$ cat src/rtl/llrb_replay_ctrl.sv
// llrb_replay_ctrl: pointer/occupancy controller and replay sequencer for the
// link-layer retry buffer. It holds no flit data. It only drives the address and
// enables of an external LLRB RAM.
//   i_clk, i_rst_n            clock, asynchronous active-low reset
//   i_llr_wrap_value          last valid slot index; depth D = wrap + 1
//   i_tx_flit_valid           new flit offered; o_tx_ready / o_buf_wr_en / o_buf_wr_addr
//   i_ack_valid, i_ack_num    Full_Ack from the unpacker (frees i_ack_num oldest slots)
//   i_replay_req, i_replay_eseq  RETRY.REQ from the unpacker
//   i_replay_ready            TX mux accepts a replay read; o_buf_rd_en / o_buf_rd_addr
//   o_replaying, o_replay_done, o_seq_err  status / 1-cycle pulses
//   o_wrt_ptr, o_num_free_buff, o_buf_consumed  reported to the control-flit packer
module llrb_replay_ctrl #(
  parameter int unsigned PTR_W = 8
) (
  input  logic             i_clk,
  input  logic             i_rst_n,
  input  logic [PTR_W-1:0] i_llr_wrap_value,
  input  logic             i_tx_flit_valid,
  output logic             o_tx_ready,
  output logic             o_buf_wr_en,
  output logic [PTR_W-1:0] o_buf_wr_addr,
  input  logic             i_ack_valid,
  input  logic [PTR_W-1:0] i_ack_num,
  input  logic             i_replay_req,
  input  logic [PTR_W-1:0] i_replay_eseq,
  input  logic             i_replay_ready,
  output logic             o_buf_rd_en,
  output logic [PTR_W-1:0] o_buf_rd_addr,
  output logic             o_replaying,
  output logic             o_replay_done,
  output logic             o_seq_err,
  output logic [PTR_W-1:0] o_wrt_ptr,
  output logic [PTR_W-1:0] o_num_free_buff,
  output logic [PTR_W-1:0] o_buf_consumed
);

  localparam int unsigned CW = PTR_W + 1;

  typedef enum logic [0:0] {StIdle, StReplay} state_e;

  state_e           state_q;
  logic [PTR_W-1:0] wr_ptr_q, tail_q, rd_ptr_q;
  logic [CW-1:0]    count_q, remaining_q;
  logic             done_q, seq_err_q;

  logic [CW-1:0] depth, eseq_ext, tail_ext, ack_ext, off, rep_remaining, count_nx;
  logic [CW-1:0] free_raw, tail_sum;
  logic          wr, rep_ok, rep_take, rep_bad, ack_ok, ack_take, ack_bad, rd_en;

  // Modular pointer increment within 0..wrap.
  function automatic logic [PTR_W-1:0] ptr_inc(input logic [PTR_W-1:0] p,
                                               input logic [PTR_W-1:0] wrap);
    return (p == wrap) ? '0 : p + 1'b1;
  endfunction

  always_comb begin
    depth    = {1'b0, i_llr_wrap_value} + 1'b1;
    eseq_ext = {1'b0, i_replay_eseq};
    tail_ext = {1'b0, tail_q};
    ack_ext  = {1'b0, i_ack_num};

    o_tx_ready = (state_q == StIdle) && (count_q < depth);
    wr         = o_tx_ready & i_tx_flit_valid;

    // Distance from oldest unacked entry to the requested ESEQ, modulo D.
    if (eseq_ext >= tail_ext) off = eseq_ext - tail_ext;
    else                      off = eseq_ext + depth - tail_ext;
    // An ESEQ beyond the wrap value can never name a slot.
    rep_ok        = (eseq_ext < depth) && (off <= count_q);
    rep_take      = i_replay_req & rep_ok;
    rep_bad       = i_replay_req & ~rep_ok;
    rep_remaining = count_q - off;

    // A legal replay request's implicit ack supersedes a same-cycle Full_Ack.
    ack_ok   = ack_ext <= count_q;
    ack_take = i_ack_valid & ~rep_take & ack_ok;
    ack_bad  = i_ack_valid & ~rep_take & ~ack_ok;

    tail_sum = tail_ext + ack_ext;
    if (tail_sum >= depth) tail_sum = tail_sum - depth;

    count_nx = count_q + CW'(wr);
    if (rep_take)      count_nx = count_nx - off;
    else if (ack_take) count_nx = count_nx - ack_ext;

    rd_en = (state_q == StReplay) && i_replay_ready && (remaining_q != '0);

    free_raw = depth - count_q;
  end

  always_ff @(posedge i_clk or negedge i_rst_n) begin
    if (!i_rst_n) begin
      state_q     <= StIdle;
      wr_ptr_q    <= '0;
      tail_q      <= '0;
      rd_ptr_q    <= '0;
      count_q     <= '0;
      remaining_q <= '0;
      done_q      <= 1'b0;
      seq_err_q   <= 1'b0;
    end else begin
      done_q    <= 1'b0;
      seq_err_q <= rep_bad | ack_bad;
      count_q   <= count_nx;
      if (wr) wr_ptr_q <= ptr_inc(wr_ptr_q, i_llr_wrap_value);

      if (rep_take)      tail_q <= i_replay_eseq;
      else if (ack_take) tail_q <= tail_sum[PTR_W-1:0];

      // A legal request (re)starts the replay, even mid-replay.
      if (rep_take) begin
        rd_ptr_q    <= i_replay_eseq;
        remaining_q <= rep_remaining;
        if (rep_remaining == '0) begin
          state_q <= StIdle;
          done_q  <= 1'b1;
        end else begin
          state_q <= StReplay;
        end
      end else if (rd_en) begin
        rd_ptr_q    <= ptr_inc(rd_ptr_q, i_llr_wrap_value);
        remaining_q <= remaining_q - 1'b1;
        if (remaining_q == CW'(1)) begin
          state_q <= StIdle;
          done_q  <= 1'b1;
        end
      end
    end
  end

  assign o_buf_wr_en     = wr;
  assign o_buf_wr_addr   = wr_ptr_q;
  assign o_buf_rd_en     = rd_en;
  assign o_buf_rd_addr   = rd_ptr_q;
  assign o_replaying     = (state_q == StReplay);
  assign o_replay_done   = done_q;
  assign o_seq_err       = seq_err_q;
  assign o_wrt_ptr       = wr_ptr_q;
  // Depth can be 2**PTR_W, which does not fit the report field; saturate.
  assign o_num_free_buff = free_raw[PTR_W] ? '1 : free_raw[PTR_W-1:0];
  assign o_buf_consumed  = count_q[PTR_W] ? '1 : count_q[PTR_W-1:0];

endmodule

$ cat config.mk
export PLATFORM = ihp-sg13g2
export DESIGN_NAME = llrb_replay_ctrl
export DESIGN_NICKNAME = d
export VERILOG_FILES = /design/src/rtl/llrb_replay_ctrl.sv
export SDC_FILE = /design/constraint.sdc
export NUM_CORES = 1
export LEC_CHECK = 0
export BUFFER_PORTS_ARGS = -buffer_cell sg13g2_buf_2
export CAP_MARGIN = 20
export CELL_PAD_IN_SITES_DETAIL_PLACEMENT = 1
export CELL_PAD_IN_SITES_GLOBAL_PLACEMENT = 1
export CORE_MARGIN = 20
export CORE_UTILIZATION = 43
export CTS_BUF_LIST = sg13g2_buf_8
export DETAILED_ROUTE_END_ITERATION = 10
export PLACE_DENSITY_LB_ADDON = 0.1
export SLEW_MARGIN = 20
export SYNTH_ARGS = -nofsm -noshare
export SYNTH_HDL_FRONTEND = slang
export SYNTH_SLANG_ARGS = --single-unit
$ cat constraint.sdc
create_clock -name i_clk -period 2.9 [get_ports i_clk]
set_input_delay 0.145 -clock i_clk [delete_from_list [all_inputs] [get_ports i_clk]]
set_output_delay 0.145 -clock i_clk [all_outputs]
set_load 0.005 [all_outputs]
==> results of run 1 <==
state kept, by name (all words and copies together), names as in the netlist:
register	flops
o_replay_done	1
o_buf_rd_addr	8
o_seq_err	1
o_replaying	1
remaining_q	9
tail_q	8
o_buf_wr_addr	8
count_q	9
how the worst max path moves through the flow:
stage          cells past startpoint  slack, ns           startpoint    endpoint
2_1_floorplan                     22       0.02  i_llr_wrap_value[1]  count_q[6]
3_3_place_gp                      24      -0.33  i_llr_wrap_value[1]  count_q[8]
3_5_place_dp                      23      -0.42  i_llr_wrap_value[1]  count_q[0]
4_1_cts                           21      -0.15            tail_q[1]  count_q[0]
5_1_grt                           25      -0.63            tail_q[1]  count_q[0]
6_report                          26      -0.44            tail_q[1]  count_q[0]
through the flow:
stage | util, % | total power [uW] | std cells | hold slack, ns
floorplan | - | 5602 | 1216 | 0.2395
global placement | 52.72 | 7877 | 1541 | 0.3255
detailed placement | 52.72 | 8106 | 1541 | 0.3316
CTS | 55.68 | 8974 | 1615 | 0.1622
global route | 58.15 | 10660 | 1646 | 0.1618
finish | 58.15 | 9930 | 1646 | 0.1677
metal layers:
| layer | vias up | track usage [%] | part of all wire (%) |
|---|---|---|---|
| Metal3 | 551 | 19.81 | 41 |
| Metal2 | 5068 | 34.16 | 50 |
| Metal1 | 5136 | - | - |
| Metal4 | 8 | 0.9643 | 8.8 |
| Metal5 | - | 0 | 0.062 |
report_power, final:
| group | switching [uW] | internal, uW |
|---|---|---|
| clock network | 194 | 232 |
| logic | 4370 | 3650 |
| registers | 236 | 1250 |
cell families after synthesis:
group / count (synthesis)
AND/OR/NAND/NOR: 543
XOR/XNOR: 126
flip-flops: 45
AO/OA/AOI/OAI: 317
buffers and inverters: 164
multiplexers: 21
critical path, cell delays in order, from the launching register on:
cell and delay [ns]:
dfrbpq_2 0.22, xnor2_1 0.17, xnor2_1 0.20, buf_1 0.12, buf_1 0.09, nand2_2 0.05, a221oi_1 0.18, a221oi_1 0.16
buf_1 0.10, buf_2 0.08, a21oi_2 0.14, buf_8 0.13, nand4_1 0.09, nand3_1 0.07, buf_4 0.11, nor3_2 0.04
buf_2 0.10, nand2b_1 0.12, a22oi_1 0.15, buf_2 0.13, nor3_2 0.04, a21oi_2 0.07, a21o_1 0.18, buf_8 0.13
buf_16 0.08, mux2_1 0.16, xnor2_1 0.09
final cells by class:
class | instances | share of cell area (%)
Clock buffer | 9 | 1.173
Timing Repair Buffer | 538 | 27.09
Multi-Input combinational cell | 1007 | 58.07
Sequential cell | 45 | 12.22
Clock inverter | 3 | 0.09020
Inverter | 44 | 1.363
cells in the final DEF, fill, tap and decap left out, drive strengths merged, types with 22 or more instances in the layout:
| master | netlist | layout |
|---|---|---|
| a21o | 39 | 39 |
| a21oi | 80 | 80 |
| a221oi | 46 | 46 |
| a22oi | 23 | 23 |
| and2 | 25 | 25 |
| buf | 120 | 547 |
| dfrbpq | 45 | 45 |
| inv | 44 | 47 |
| nand2 | 138 | 138 |
| nand2b | 30 | 30 |
| nand3 | 47 | 47 |
| nand4 | 24 | 24 |
| nor2 | 127 | 127 |
| nor2b | 22 | 22 |
| nor3 | 48 | 48 |
| nor4 | 24 | 24 |
| o21ai | 129 | 129 |
| xnor2 | 99 | 99 |
| xor2 | 27 | 27 |
repair_timing:
action,in CTS,in global routing
hold buffers,0,0
resized for setup,40,72
setup buffers,62,43
setup endpoints to repair,44,45
pin swaps,34,57
==> impl_results.md, run 1 <==
- Status: complete, but fails checks
- Failing checks: negative setup slack
- Storage element area: 2212 um^2
- Hold Path Stages: 3
- Total congestion overflow: 0
- Starting Density: ~44%
- Max transition margin: slightly below 90%
- Pleak: 0.7162 uW
- CTS HTree Levels: 3
- Core Box Area: 31130 um^2
- Metal4 Wirelength: 4440 um
- CP Launch Type: register
- DPL Wire Length: 38710 um
- Syn-to-layout area delta: 31.01%
- Mapped Cells: around 1200
- Final hold vios: 0
- Share of post-route cells with drive strength above 1: 14.95%
- Row cnt: 46
- XOR/XNOR Fraction of Synth Area: 13.24%
- Crit path kind: register to register
- Mapped Nets: 1246
- Max Slew Vio Count: 0
- Hold path start: i_replay_eseq[2]
- WL/cell: ~30 um
- Syn Std Cell Area: around 14000 um^2
- Critical path peak fanout: 7
- Mux contribution to synthesized area: about 2.8%
- Main combinational cell family by area after synthesis: simple AND/OR/NAND/NOR gates
- Max Root-Sink Buffers: 2
- Largest net degree at the start of global routing: 9
- # Max-Cap Violations: 0
- Ys flop type: dfrbpq_1
- Reg2reg path depth: 26
- Compound-Gate Fraction of Synth Area: around a quarter
- GRT Overall Usage: 13.30%
- CP Data Required Time: 2.96 ns
- Max-fanout violation count: 0
- Fill cell count: 2482
- Setup WS post-layout: -0.4440 ns
- Drc violations: 0
- Well tap count: 0
- CTS tree: built
- RSZ-0062 raised after global routing: true
- Clock slew at reported path FFs: 0.04 ns
- Reg2reg setup slack: -0.44 ns
- Most frequent cell after synthesis: nand2_1
- Initial drt markers: 904
- DIE HEIGHT: 219.3 um
- Top cells by area, synth: dfrbpq_1 (16%), xnor2_1 (10%), o21ai_1 (8.5%)
- Minimum clock period: 3.344 ns
- Unique cell type count in the Yosys netlist: 35
- Root Buffer: buf_8
- Skew-Pair Late Insertion Delay: ~0.19 ns
- Top-Level Pins: 76
- Min-delay worst type: primary input to register
- Antenna viol nets, final: 0
- Post-synthesis sequential area ratio: 15.95%
- Final setup fails: 37
- CTS Sinks: between 40 and 50
- Fmax: 0.2990 GHz
- Number of port buffers: 75
- Vias per inst: 6.539
- Power per cell area: 548.5 nW/um^2
- Yosys warning count: 1
- VDD IR max: roughly 8800 uV
- Final Cycle Share: 115.3%
- Top cell type's share of synthesized area: 15.95%
- Initial antenna violation count: 0
- First-pass GRT wire length: roughly 74000 um
- Drt first pass iters: 5
- GPL Wtd Cong: around 0.52
- Reg2reg end: count_q[0]
- Die Width: 219.3 um
- Hold endpoint: tail_q[2]
- Metal2 Wirelength: 25130 um
- Yosys reg bits: 45
- CP arrival: 3.41 ns
- Vias: approximately 11000
- Die Area: 48080 um^2
- Number of diodes: 0
- Multi-input gate area: 10510 um^2
- Worst-Margin Slew: about 0.32 ns
- Skew final: 0.01016 ns
- Total wire length: 50380 um
- Final instance area: 18100 um^2
- DR WL Metal3: 20770 um
- Worst r2r src: tail_q[1]
- Num CTS Buffers: 9
- Vias in the first global route: 10300
- Dpl cell area: 16410 um^2
- Final net count: 1675
- Syn avg cell area: 11.36 um^2
- Simple-gate portion of the synthesized area: 34.18%
- Crit end category: register
- Top cells by count, synth: nand2_1 (135), o21ai_1 (129), nor2_1 (124)
- Dominant cell type by area after synthesis: dfrbpq_1
- Placement Setup Slack: -0.4233 ns
- Setup_tns: -13.72 ns
(Power assumes the default switching activity.)
==> run 2, diff against run 1 <==
--- a/config.mk
+++ b/config.mk
@@ -5,15 +5,17 @@
 export SDC_FILE = /design/constraint.sdc
 export NUM_CORES = 1
 export LEC_CHECK = 0
+export ABC_AREA = 1
 export BUFFER_PORTS_ARGS = -buffer_cell sg13g2_buf_2
 export CAP_MARGIN = 20
 export CELL_PAD_IN_SITES_DETAIL_PLACEMENT = 1
 export CELL_PAD_IN_SITES_GLOBAL_PLACEMENT = 1
 export CORE_MARGIN = 20
-export CORE_UTILIZATION = 43
+export CORE_UTILIZATION = 42
 export CTS_BUF_LIST = sg13g2_buf_8
 export DETAILED_ROUTE_END_ITERATION = 10
 export PLACE_DENSITY_LB_ADDON = 0.1
+export REMOVE_ABC_BUFFERS = 1
 export SLEW_MARGIN = 20
 export SYNTH_ARGS = -nofsm -noshare
 export SYNTH_HDL_FRONTEND = slang
==> impl_results.md, run 2 <==
- Max Slew Vio Count: 0 (unchanged)
- Starting Density: 43.72% (-0.67 points)
- Mapped Cells: 871 (-28%)
- RSZ-0062 raised after global routing: true
- Metal2 Wirelength: 15500 um (-38%)
- GPL Wtd Cong: 0.4778 (-8.2%)
- Reg2reg path depth: 26 (unchanged)
- DIE HEIGHT: 193.3 um (-12%)
- Well tap count: 0 (unchanged)
- Biggest regs: count_q x9, remaining_q x9
- Initial antenna violation count: 0 (unchanged)
- Worst-Margin Slew: 0.4365 ns (+0.1140 ns)
- Post-synthesis sequential area ratio: 22.34% (+6.4 points)
- Yosys warning count: 1 (unchanged)
- Drc violations: 0 (unchanged)
- Total congestion overflow: 0 (unchanged)
- Final hold vios: 0 (unchanged)
- Hold Slack: 0.1412 ns (-0.02645 ns)
- Initial drt markers: 289 (-68%)
- Root Buffer: buf_8
- Die Width: 193.3 um (-12%)
- Metal4 Wirelength: 927 um (-79%)
- WL/cell: 27.14 um (-11%)
- Dpl cell area: 10810 um^2 (-34%)
- Max-fanout violation count: 0 (unchanged)
- Yosys reg bits: 45 (unchanged)
- CP Launch Type: register
- Failing checks: negative setup slack
- Vias: 6134 (-43%)
- Commonest non-fill, non-tap cell in the layout: nand2_1
- CTS Sinks: 45 (unchanged)
- Final Cycle Share: 100.2% (-15 points)
- Share of post-route cells with drive strength above 1: 21.22% (+6.3 points)
- Largest net degree at the start of global routing: 9 (unchanged)
- DR WL Metal3: 11950 um (-42%)
- First-pass GRT wire length: 41490 um (-44%)
- Drt first pass iters: 4 (-1)
- Unique cell type count in the Yosys netlist: 34 (-2.9%)
- Number of diodes: 0 (unchanged)
- CP Data Required Time: 2.95 ns (about the same)
- Final instance area: 11720 um^2 (-35%)
- Setup_tns: -0.005348 ns (+13.72 ns)
- Clock slew at reported path FFs: 0.04 ns (about the same)
- GRT Overall Usage: 9.836% (-3.5 points)
- Number of port buffers: 75 (unchanged)
- Top cells by area, synth: dfrbpq_1 (22%), nand2_1 (14%), xnor2_1 (10%)
- Top cells by count, synth: nand2_1 (193), inv_1 (100), xnor2_1 (71)
- # Max-Cap Violations: 0 (unchanged)
- Hold Path Stages: 3 (unchanged)
- Critical path peak fanout: 7 (unchanged)
- Status: complete, but fails checks
- Num CTS Buffers: 9 (unchanged)
- Syn avg cell area: 11.33 um^2 (-0.30%)
- Syn-to-layout area delta: 18.79%
- Dominant cell type by area after synthesis: dfrbpq_1
- Minimum clock period: 2.905 ns (-0.4386 ns)
- Fmax: 0.3442 GHz (+15%)
- Vias in the first global route: 5995 (-42%)
- Crit path kind: register to register
- CP arrival: 2.96 ns (-0.45 ns)
- Total wire length: 28380 um (-44%)
- Final net count: 1075 (-36%)
- Top cell type's share of synthesized area: 22.34% (+6.4 points)
- Max transition margin: 82.59% (-4.5 points)
- Most frequent cell after synthesis: nand2_1
- CTS tree: built
- Setup WS post-layout: -0.005348 ns (+0.4386 ns)
- Final setup fails: 1 (-97%)
- Core Box Area: 22570 um^2 (-27%)
- Skew-Pair Late Insertion Delay: 0.18 ns (about the same)
- Ys flop type: dfrbpq_1
- Crit end category: register
- Antenna viol nets, final: 0 (unchanged)
- CTS HTree Levels: 3 (unchanged)
- DPL Wire Length: 22980 um (-41%)
- Syn Std Cell Area: 9869 um^2 (-29%)
- Most frequent cells in the layout: nand2_1 (162), inv_1 (101), buf_1 (92)
- Min-delay worst type: primary input to register
- Die Area: 37360 um^2 (-22%)
- Row cnt: 39 (-15%)
- Max Root-Sink Buffers: 2 (unchanged)
- Vias per inst: 5.864 (-10%)
- Skew final: 0.005853 ns (-0.004303 ns)
- Top-Level Pins: 76 (unchanged)
## run 2: cell types whose count changed after synthesis, sizes merged, moves of 44 or more
cell / change
a221oi: -45
a21oi: -44
nor2: -54
buf: -85
o21ai: -66
inv: +64
nand2: +96
## run 2: layout make-up
cell class / count / area, um^2
clock inverter: 3 / 16.33
inverter: 108 / 620.5
timing repair buffer: 198 / 1912
fill: 1767 / 10850
clock buffer: 9 / 212.3
sequential: 45 / 2206
multi-input combinational: 683 / 6755
## run 2: repair_timing
action	CTS	global route
setup buffers	4	45
hold buffers	0	0
pin swaps	4	30
gates resized for setup	2	62
endpoints found under the setup margin	14	39
gates cloned	0	0
## run 2: per-stage QoR
stage | utilization [%] | std cells | worst slack, ns
floorplan | - | 836 | 0.1846
global placement | 47.90 | 987 | -0.008988
detailed placement | 47.90 | 987 | -0.1622
CTS | 49.08 | 1003 | 0.006893
global route | 51.93 | 1046 | -0.2306
finish | 51.93 | 1046 | -0.005348
## run 2: worst paths after layout
check	startpoint	end	slack (ns)
worst max-delay path	tail_q[1]	remaining_q[3]	-0.005
worst min-delay path	i_replay_req	o_seq_err	0.14
worst max register to register	tail_q[1]	remaining_q[3]	-0.005
worst min register to register	remaining_q[2]	remaining_q[2]	0.34
max in group asynchronous	i_rst_n	remaining_q[7]	1.97
min in group asynchronous	i_rst_n	tail_q[1]	0.22
## run 2: cells by family (layout without fill, tap and decap cells)
logic type             after synthesis  in the layout  share of synthesized area [%]
AND/OR/NAND/NOR                    448            448                          38.17
XOR/XNOR                           120            120                          17.65
buffers and inverters              143            318                          10.55
flip-flops                          45             45                          22.34
AO/OA/AOI/OAI                      115            115                          11.29
## run 2: critical path, stage by stage, from the launching register on
cell	delay, ns
dfrbpq_2	0.20
xnor2_1	0.12
buf_2	0.13
xor2_1	0.15
xnor2_1	0.13
buf_1	0.11
buf_1	0.08
xor2_1	0.16
nand3_1	0.21
nand2_2	0.09
xnor2_1	0.14
nand2_1	0.09
nand2_2	0.05
nand2_2	0.05
nand3_1	0.06
nand3_1	0.11
nand2_2	0.06
nand2b_2	0.06
nand2_2	0.04
nand3_1	0.11
nand2_2	0.07
nand2_2	0.13
buf_8	0.13
buf_16	0.08
o21ai_1	0.05
o21ai_1	0.11
o21ai_1	0.05
## run 2: metal layers
| metal | track usage, % | part of all wire, % | vias to the layer above |
|---|---|---|---|
| Metal2 | 25.38 | 55 | 2853 |
| Metal4 | 0.2646 | 3.3 | 0 |
| Metal5 | 0 | 0 | - |
| Metal1 | - | - | 3127 |
| Metal3 | 14.88 | 42 | 154 |
Power of run 2 is not shown: default switching activity piles up to over one toggle a cycle in this logic, so the estimate is an artifact.
==> run 3, diff against run 2 <==
--- a/config.mk
+++ b/config.mk
@@ -6,6 +6,7 @@
 export NUM_CORES = 1
 export LEC_CHECK = 0
 export ABC_AREA = 1
+export ABC_CLOCK_PERIOD_IN_PS = 2900
 export BUFFER_PORTS_ARGS = -buffer_cell sg13g2_buf_2
 export CAP_MARGIN = 20
 export CELL_PAD_IN_SITES_DETAIL_PLACEMENT = 1
@@ -14,6 +15,7 @@
 export CORE_UTILIZATION = 42
 export CTS_BUF_LIST = sg13g2_buf_8
 export DETAILED_ROUTE_END_ITERATION = 10
+export GPL_TIMING_DRIVEN = 0
 export PLACE_DENSITY_LB_ADDON = 0.1
 export REMOVE_ABC_BUFFERS = 1
 export SLEW_MARGIN = 20
==> impl_results.md, run 3 (synthesized netlist as in run 2, its figures left out) <==
- Status: complete, but fails checks
- Failing checks: negative setup slack
- DR WL Metal3: 13290 um (+11%)
- GRT Overall Usage: 11.32% (+1.5 points)
- Biggest regs: count_q x9, remaining_q x9
- Vias per inst: 5.994 (+2.2%)
- Largest net degree at the start of global routing: 9 (unchanged)
- Starting Density: 43.72% (unchanged)
- Root Buffer: buf_8
- Initial drt markers: 412 (+43%)
- Well tap count: 0 (unchanged)
- CP Data Required Time: 2.96 ns (about the same)
- Drc violations: 0 (unchanged)
- Die Width: 193.3 um (unchanged)
- Setup WS post-layout: -0.5447 ns (-0.5394 ns)
- Delay-heaviest family, CP: simple AND/OR/NAND/NOR gates
- Critical path peak fanout: 4 (-3)
- CTS tree: built
- Final net count: 1164 (+8.3%)
- Fmax: 0.2903 GHz (-16%)
- Antenna viol nets, final: 0 (unchanged)
- Final Cycle Share: 118.8% (+19 points)
- Row cnt: 39 (unchanged)
- # Max-Cap Violations: 0 (unchanged)
- Minimum clock period: 3.445 ns (+0.5394 ns)
- Most frequent cells in the layout: buf_1 (162), nand2_1 (148), buf_2 (98)
- DPL Wire Length: 21630 um (-5.8%)
- Util after Layout: 56.31% (+4.4 points)
- # hold bufs at CTS: 0 (unchanged)
- Commonest non-fill, non-tap cell in the layout: buf_1
- Initial antenna violation count: 0 (unchanged)
- CP Launch Type: register
- Metal2 Wirelength: 16910 um (+9.1%)
- Share of post-route cells with drive strength above 1: 24.58% (+3.4 points)
- DIE HEIGHT: 193.3 um (unchanged)
- Metal4 Wirelength: 2629 um (+180%)
- Final setup fails: 45 (+44)
- CTS HTree Levels: 3 (unchanged)
- CTS Sinks: 45 (unchanged)
- Drt first pass iters: 5 (+1)
- Core Box Area: 22570 um^2 (unchanged)
- Skew final: 0.007816 ns (+0.001962 ns)
- Total wire length: 32880 um (+16%)
- WP buf/inv: 16 (+11)
- First-pass GRT wire length: 47570 um (+15%)
- Most frequent CP cell: nand2_2
- Die Area: 37360 um^2 (unchanged)
- Crit end category: register
- Number of port buffers: 75 (unchanged)
- Skew-Pair Late Insertion Delay: 0.19 ns (about the same)
- GPL Wtd Cong: 0.4810 (+0.67%)
- Syn-to-layout area delta: 28.79%
- Max Slew Vio Count: 0 (unchanged)
- Num CTS Buffers: 9 (unchanged)
- Vias in the first global route: 6752 (+13%)
- Crit path kind: register to register
- Vias: 6803 (+11%)
- RSZ-0062 raised after global routing: true
- WL/cell: 28.97 um (+6.7%)
- Top-Level Pins: 76 (unchanged)
- CP arrival: 3.51 ns (+0.55 ns)
- Number of diodes: 0 (unchanged)
- CP max-delay cell: dfrbpq_2
- Max transition margin: 82.20% (-0.39 points)
- Clock slew at reported path FFs: 0.04 ns (about the same)
- Max incr delay on CP: 0.19 ns (-0.02 ns)
- Total congestion overflow: 0 (unchanged)
- Max Root-Sink Buffers: 2 (unchanged)
- Final hold vios: 0 (unchanged)
- Worst-Margin Slew: 0.4463 ns (+0.009760 ns)
- Min-delay worst type: primary input to register
- Max-fanout violation count: 0 (unchanged)
-- run 3: cell types whose count changed in the layout (fill, tap and decap cells not counted), moves of 3 or more --
cell and change:
inv_2 +8, nand2_2 +14, nor2_1 -6, nand2_1 -14, buf_2 +15, inv_1 -10, buf_16 +5, a21oi_2 +3
a21oi_1 -3, buf_1 +70, nor2_2 +6
-- run 3: cell type report --
type / count / area, um^2
timing repair buffer: 287 / 2760
sequential: 45 / 2208
fill: 1787 / 9863
inverter: 108 / 645.9
clock buffer: 9 / 212.3
multi-input combinational: 683 / 6868
clock inverter: 3 / 16.33
-- run 3: final timing paths --
path                                     start        endpoint  slack [ns]  depth (start not counted)
worst max-delay path                 tail_q[1]  remaining_q[7]       -0.54                         41
worst min-delay path              i_replay_req       o_seq_err        0.17                          3
worst max register to register       tail_q[1]  remaining_q[7]       -0.54                         41
worst min register to register  remaining_q[4]  remaining_q[4]        0.33                          2
max in group asynchronous              i_rst_n   o_replay_done        1.57                          5
min in group asynchronous              i_rst_n  remaining_q[8]        0.39                          2
-- run 3: through the flow --
stage	hold slack, ns	cells	TNS [ns]	setup slack, ns	instance area (um^2)
2_1_floorplan	0.2420	836	0	0.1846	9444
3_3_place_gp	0.3125	911	-24.89	-0.8110	10120
3_5_place_dp	0.3188	937	-40.24	-1.396	10310
4_1_cts	0.1351	1130	-3.030	-0.2056	12290
5_1_grt	0.1567	1135	-21.29	-0.7728	12710
6_report	0.1693	1135	-10.85	-0.5447	12710
-- run 3: worst min-delay path, cell delays in order --
cell and delay, ns:
buf_2 0.06, a21oi_1 0.06, nor2_1 0.05
-- run 3: what timing repair did --
action	in CTS	in global routing
pin swaps	19	41
setup buffers	185	64
gates resized for setup	69	81
setup endpoints to repair	41	41
-- run 3: metal layers --
layer / vias up / global-route usage, % / part of all wire [%]
Metal3: 299 / 16.92 / 40
Metal5: - / 0 / 0.12
Metal1: 3301 / - / -
Metal2: 3199 / 29.28 / 51
Metal4: 4 / 0.5052 / 8.0
Power of run 3 is left out for the same reason.
